--- src/rtl/mips_pipe_pkg.sv ---
// Shared definitions for the inter-stage pipeline registers of the 5-stage core.
package mips_pipe_pkg;

    // Occupancy of a stage register (number of entries currently held)
    typedef enum logic [1:0] {
        ST_EMPTY = 2'd0,
        ST_ONE   = 2'd1,
        ST_FULL  = 2'd2
    } occ_state_t;

    // Control word with every control line deasserted; stages drive it as a bubble
    localparam logic [7:0] NOP_CTRL = 8'h00;

endpackage

--- src/rtl/pipe_stage_reg_sat_counter.sv ---
// Saturating up-counter used for the stall/bubble performance counters.
module sat_counter #(
    parameter int W = 16
) (
    input  logic         clk,
    input  logic         reset,
    input  logic         inc,
    output logic [W-1:0] count
);

    localparam logic [W-1:0] MAX = '1;

    logic [W-1:0] r_count;

    // Count up on inc, stick at all-ones, clear on reset
    always_ff @(posedge clk) begin
        if (!reset) begin
            r_count <= '0;
        end else if (inc && (r_count != MAX)) begin
            r_count <= r_count + W'(1);
        end
    end

    assign count = r_count;

endmodule

--- src/rtl/pipe_stage_reg.sv ---
// Inter-stage pipeline register with valid/ready handshake, optional 2-entry
// skid buffer, flush, and saturating stall/bubble counters.
//
// Handshake: an entry moves across a port on every rising edge where both
// valid and ready are high (accept upstream, retire downstream). Valid never
// depends on ready; payload is held stable while valid=1 and ready=0. Flush
// discards everything held and any accept in the same cycle.
module pipe_stage_reg
    import mips_pipe_pkg::*;
#(
    parameter int                 DATA_W      = 32,
    parameter int                 CTRL_W      = 8,
    parameter logic [CTRL_W-1:0]  BUBBLE_CTRL = '0,
    parameter bit                 SKID_EN     = 1'b1,
    parameter int                 CNT_W       = 16
) (
    input  logic              clk,
    input  logic              reset,
    input  logic              flush,
    input  logic              in_valid,
    output logic              in_ready,
    input  logic [DATA_W-1:0] in_data,
    input  logic [CTRL_W-1:0] in_ctrl,
    output logic              out_valid,
    input  logic              out_ready,
    output logic [DATA_W-1:0] out_data,
    output logic [CTRL_W-1:0] out_ctrl,
    output logic [CNT_W-1:0]  stall_cnt,
    output logic [CNT_W-1:0]  bubble_cnt
);

    logic              w_out_valid;
    logic              w_in_ready;
    logic [DATA_W-1:0] w_head_data;
    logic [CTRL_W-1:0] w_head_ctrl;
    logic              w_acc;
    logic              w_ret;

    assign w_acc = in_valid & w_in_ready;
    assign w_ret = w_out_valid & out_ready;

    generate
        if (SKID_EN) begin : g_skid
            occ_state_t        r_state;
            occ_state_t        w_state_nxt;
            logic              r_in_rdy;
            logic [DATA_W-1:0] r_main_data, r_skid_data;
            logic [CTRL_W-1:0] r_main_ctrl, r_skid_ctrl;
            logic              w_ld_main_in, w_ld_main_skid, w_ld_skid;

            // Next occupancy and which register loads what; flush overrides all
            always_comb begin
                w_state_nxt    = r_state;
                w_ld_main_in   = 1'b0;
                w_ld_main_skid = 1'b0;
                w_ld_skid      = 1'b0;
                if (flush) begin
                    w_state_nxt = ST_EMPTY;
                end else begin
                    case (r_state)
                        ST_EMPTY: begin
                            if (w_acc) begin
                                w_state_nxt  = ST_ONE;
                                w_ld_main_in = 1'b1;
                            end
                        end
                        ST_ONE: begin
                            if (w_acc && w_ret) begin
                                w_ld_main_in = 1'b1;
                            end else if (w_acc) begin
                                w_state_nxt = ST_FULL;
                                w_ld_skid   = 1'b1;
                            end else if (w_ret) begin
                                w_state_nxt = ST_EMPTY;
                            end
                        end
                        ST_FULL: begin
                            if (w_ret) begin
                                w_state_nxt    = ST_ONE;
                                w_ld_main_skid = 1'b1;
                            end
                        end
                        default: w_state_nxt = ST_EMPTY;
                    endcase
                end
            end

            // Occupancy register plus a registered copy of in_ready (no comb path)
            always_ff @(posedge clk) begin
                if (!reset) begin
                    r_state  <= ST_EMPTY;
                    r_in_rdy <= 1'b1;
                end else begin
                    r_state  <= w_state_nxt;
                    r_in_rdy <= (w_state_nxt != ST_FULL);
                end
            end

            // Payload registers: main is the head, skid holds the second entry
            always_ff @(posedge clk) begin
                if (!reset) begin
                    r_main_data <= '0;
                    r_main_ctrl <= '0;
                    r_skid_data <= '0;
                    r_skid_ctrl <= '0;
                end else begin
                    if (w_ld_main_in) begin
                        r_main_data <= in_data;
                        r_main_ctrl <= in_ctrl;
                    end else if (w_ld_main_skid) begin
                        r_main_data <= r_skid_data;
                        r_main_ctrl <= r_skid_ctrl;
                    end
                    if (w_ld_skid) begin
                        r_skid_data <= in_data;
                        r_skid_ctrl <= in_ctrl;
                    end
                end
            end

            assign w_out_valid = (r_state != ST_EMPTY);
            assign w_in_ready  = r_in_rdy;
            assign w_head_data = r_main_data;
            assign w_head_ctrl = r_main_ctrl;
        end else begin : g_single
            logic              r_valid;
            logic [DATA_W-1:0] r_data;
            logic [CTRL_W-1:0] r_ctrl;

            // Single entry; a simultaneous accept and retire reloads with no bubble
            always_ff @(posedge clk) begin
                if (!reset) begin
                    r_valid <= 1'b0;
                    r_data  <= '0;
                    r_ctrl  <= '0;
                end else if (flush) begin
                    r_valid <= 1'b0;
                end else if (w_acc) begin
                    r_valid <= 1'b1;
                    r_data  <= in_data;
                    r_ctrl  <= in_ctrl;
                end else if (w_ret) begin
                    r_valid <= 1'b0;
                end
            end

            assign w_out_valid = r_valid;
            assign w_in_ready  = ~r_valid | out_ready;
            assign w_head_data = r_data;
            assign w_head_ctrl = r_ctrl;
        end
    endgenerate

    assign in_ready  = w_in_ready;
    assign out_valid = w_out_valid;
    assign out_data  = w_out_valid ? w_head_data : '0;
    assign out_ctrl  = w_out_valid ? w_head_ctrl : BUBBLE_CTRL;

    sat_counter #(.W(CNT_W)) u_stall_cnt (
        .clk   (clk),
        .reset (reset),
        .inc   (w_out_valid & ~out_ready),
        .count (stall_cnt)
    );

    sat_counter #(.W(CNT_W)) u_bubble_cnt (
        .clk   (clk),
        .reset (reset),
        .inc   (~w_out_valid & out_ready),
        .count (bubble_cnt)
    );

endmodule

--- config.mk ---
export PLATFORM = ihp-sg13g2
export DESIGN_NAME = pipe_stage_reg
export DESIGN_NICKNAME = d
export VERILOG_FILES = /design/src/rtl/mips_pipe_pkg.sv /design/src/rtl/pipe_stage_reg_sat_counter.sv /design/src/rtl/pipe_stage_reg.sv
export SDC_FILE = /design/constraint.sdc
export NUM_CORES = 1
export LEC_CHECK = 0
export BUFFER_PORTS_ARGS = -buffer_cell sg13g2_buf_2
export CELL_PAD_IN_SITES_DETAIL_PLACEMENT = 1
export CELL_PAD_IN_SITES_GLOBAL_PLACEMENT = 1
export CORE_UTILIZATION = 50
export CTS_BUF_LIST = sg13g2_buf_8
export CTS_CLUSTER_DIAMETER = 30
export DETAILED_ROUTE_END_ITERATION = 7
export HOLD_SLACK_MARGIN = 0.08
export PLACE_DENSITY = 0.87
export SETUP_SLACK_MARGIN = 0.2
export SYNTH_ARGS = -nofsm -noshare
export SYNTH_HDL_FRONTEND = slang
export SYNTH_SLANG_ARGS = --single-unit
--- constraint.sdc ---
create_clock -name clk -period 3.2 [get_ports clk]
set_clock_uncertainty 0.1 [all_clocks]
set_input_delay 0 -clock clk [delete_from_list [all_inputs] [get_ports clk]]
set_output_delay 0 -clock clk [all_outputs]
set_load 0.01 [all_outputs]
==> results.ini <==
[yosys]
synth_cell_types = 32
synth_comb_area_leader = simple AND/OR/NAND/NOR gates
ys_top_cells_by_count = dfrbpq_1 (115), and2_1 (89), mux2_1 (82)
synth_ff_type = dfrbpq_1
muxShareOfSynthArea_pct = 13.8
synth_top_area_share_pct = 52.1
synthTopCellsByArea = dfrbpq_1 (52%), mux2_1 (14%), and2_1 (7.5%)
synth-xor-area-share_pct = 2.01
ys_seq_elements = 115
syn_area_sq_um = 10800
yosysMostFrequentCell = dfrbpq_1
yosys.area.top_type = dfrbpq_1
synth_simple_gate_area_share_pct = 22.1
ys_warn_count = 1
yosysSeqAreaShare_pct = 52.1
syn_avg_cell_area_sq_um = 18.0
synth_cells = 600
synth-compound-area-share_pct = 5.91

[floorplan]
core_sq_um = 21000
tap-cell-count = 0
rows = 38
die_area_sq_um = 33100
fp.dieW_microns = 182
start_util_pct = 51.4
pin_count = 119
dieHeight_microns = 182

[worst_setup_path]
cp-start-kind = flop
crit_required_ns = 3.27
criticalPathCategory = flop to flop
reg2reg_to = g_skid.r_main_data[10]$_SDFFE_PN0P_
r2r_start = g_skid.r_state[0]$_SDFF_PN0_
rr_worst_depth = 8
r2r_slack_ns = 1.23
end_kind = flop
critPathMaxFanout = 8
critPathArrivalTime_ns = 2.04

[sta]
rsz0062_at_grt = false
setup_tns_ns = 0
drv_fanout = 1
fmax_mhz = 507
finalCriticalPeriod_ns = 1.97
setup_viol = 0
tightest_slew_ns = 0.498
hold_violations = 0
timing.slew.headroom_pct = 80.1
whs_ns = 0.191
post-route-period-util_pct = 61.6
finalMaxSlewViolations = 0

[finish]
antenna_cells = 0
final_nets = 979
area_growth_pct = 35.4
fin_util_pct = 69.6
final_layout_size_suffix_gt1_share_pct = 18.6

[grt]
antenna_found_initial = 0
grtUsageTotal_pct = 10.4
grt_pass1_vias = 5664
grt_pass1_wl_mm = 40.0
grt_max_degree = 17
grt_overflow = 0

[clocking]
cts.path.max_buffers = 3
clk_latency_ns = 0.30
cts-resized-gates = 0
htree_levels = 5
path_clk_slew_ns = 0.02
cts.sinks = 115
cts_tree = built
clockRootBuffer = buf_8
numCtsBuffers = 49

[route]
antenna_left = 0
routed_wl_mm = 24.9
drc = 0
route.vias.total = 5195
wl_per_cell_microns = 26.4
via_per_inst = 5.50
drtPass1Iterations = 4
drt_iter0_markers = 293

[hold_path]
min_path_type = input port to flop
hold-path-endpoint = u_bubble_cnt.count[5]$_SDFFE_PN0P_
min-delay-start = reset
holdPathStages = 4

[power]
leakage_nw = 401
power.total_mw = 3.84
ir_drop_v = 0.00394
cellPowerDensity_nw_per_um2 = 262

[placement]
numPortBuffers = 118
place_hpwl_mm = 17.1
gp_congestion = 0.509

[status]
violations = fanout limit
status = finished with violations

[flow_run]
drv_cap = 0

-- cell type report --
cell class / count / area [sq um]
Clock buffer: 49 / 1160
Clock inverter: 13 / 70.8
Fill cell: 1300 / 6380
Inverter: 13 / 70.8
Multi-Input combinational cell: 431 / 4740
Sequential cell: 115 / 5630
Tie cell: 115 / 835
Timing Repair Buffer: 209 / 2140
-- sequential cells by signal (all words and copies together), names as in the netlist --
| signal | cells |
|---|---|
| g_skid.r_main_ctrl | 8 |
| g_skid.r_main_data | 32 |
| g_skid.r_skid_ctrl | 8 |
| g_skid.r_skid_data | 32 |
| g_skid.r_state | 2 |
| in_ready | 1 |
| u_bubble_cnt.count | 16 |
| u_stall_cnt.count | 16 |
-- worst max-delay path: stages, from the launching register on --
cell and delay (ns):
dfrbpq_1 0.24, nor2b_1 0.22, or4_1 0.19, buf_1 0.25
buf_1 0.24, buf_1 0.26, mux2_1 0.22, nand2_1 0.05
a21oi_1 0.07
-- layout by cell type, fill, tap and decap left out, types with 3 or more instances in the layout --
cell type / n
buf_2: 118
nand2b_1: 44
dfrbpq_1: 115
nor2b_1: 3
nand2_1: 59
and2_1: 89
a21oi_1: 56
dlygate4sd3_1: 45
mux2_1: 82
buf_1: 46
nor2_1: 23
nand3_1: 6
nand4_1: 9
inv_1: 26
nor4_1: 3
nand3b_1: 3
nor3_2: 3
xnor2_1: 9
xor2_1: 6
o21ai_1: 10
buf_8: 49
nor3_1: 7
nor4_2: 3
tiehi: 115
and3_1: 5
-- routing by layer --
metal | vias to the layer above | wire [microns] | track usage (%)
Metal1 | 2668 | - | -
Metal2 | 2445 | 14800 | 28.8
Metal3 | 80 | 9670 | 14.3
Metal4 | 2 | 453 | 0.203
Metal5 | - | 7 | 0
-- kinds of logic after synthesis --
family,after synthesis
xor gates and xnor gates,15
buffers and inverters,53
and+or+nand+nor,265
DFF,115
other,1
muxes,82
AOI/OAI and AO/OA,69
-- repair_timing --
action	CTS	global route
hold buffers	45	0
endpoints found under the hold margin	93	0
setup buffers	0	0
-- metrics by stage --
step	cell area, sq um	setup slack (ns)	cells
6_report	14600	1.23	945
5_1_grt	14600	1.05	945
4_1_cts	14600	1.26	945
3_5_place_dp	12700	1.28	838
3_3_place_gp	12700	1.45	838
2_1_floorplan	11600	1.98	714
-- power by group --
group          internal, mW  total [mW]  switching [mW]
Combinational        0.0968       0.194          0.0970
Sequential             1.97        1.98         0.00812
Clock                  1.13        1.67           0.536
-- how the worst max path moves through the flow --
stage | startpoint | to | cells after the start | slack (ns)
5_1_grt | g_skid.r_state[0]$_SDFF_PN0_ | g_skid.r_main_data[20]$_SDFFE_PN0P_ | 8 | 1.05
3_5_place_dp | g_skid.r_state[0]$_SDFF_PN0_ | g_skid.r_main_data[19]$_SDFFE_PN0P_ | 8 | 1.28
3_3_place_gp | g_skid.r_state[0]$_SDFF_PN0_ | g_skid.r_main_data[20]$_SDFFE_PN0P_ | 8 | 1.45
6_report | g_skid.r_state[0]$_SDFF_PN0_ | g_skid.r_main_data[10]$_SDFFE_PN0P_ | 8 | 1.23
4_1_cts | g_skid.r_state[0]$_SDFF_PN0_ | g_skid.r_main_data[19]$_SDFFE_PN0P_ | 8 | 1.26
2_1_floorplan | u_stall_cnt.count[1]$_SDFFE_PN0P_ | u_stall_cnt.count[11]$_SDFFE_PN0P_ | 5 | 1.98
Power figures use the tool's default switching activity.
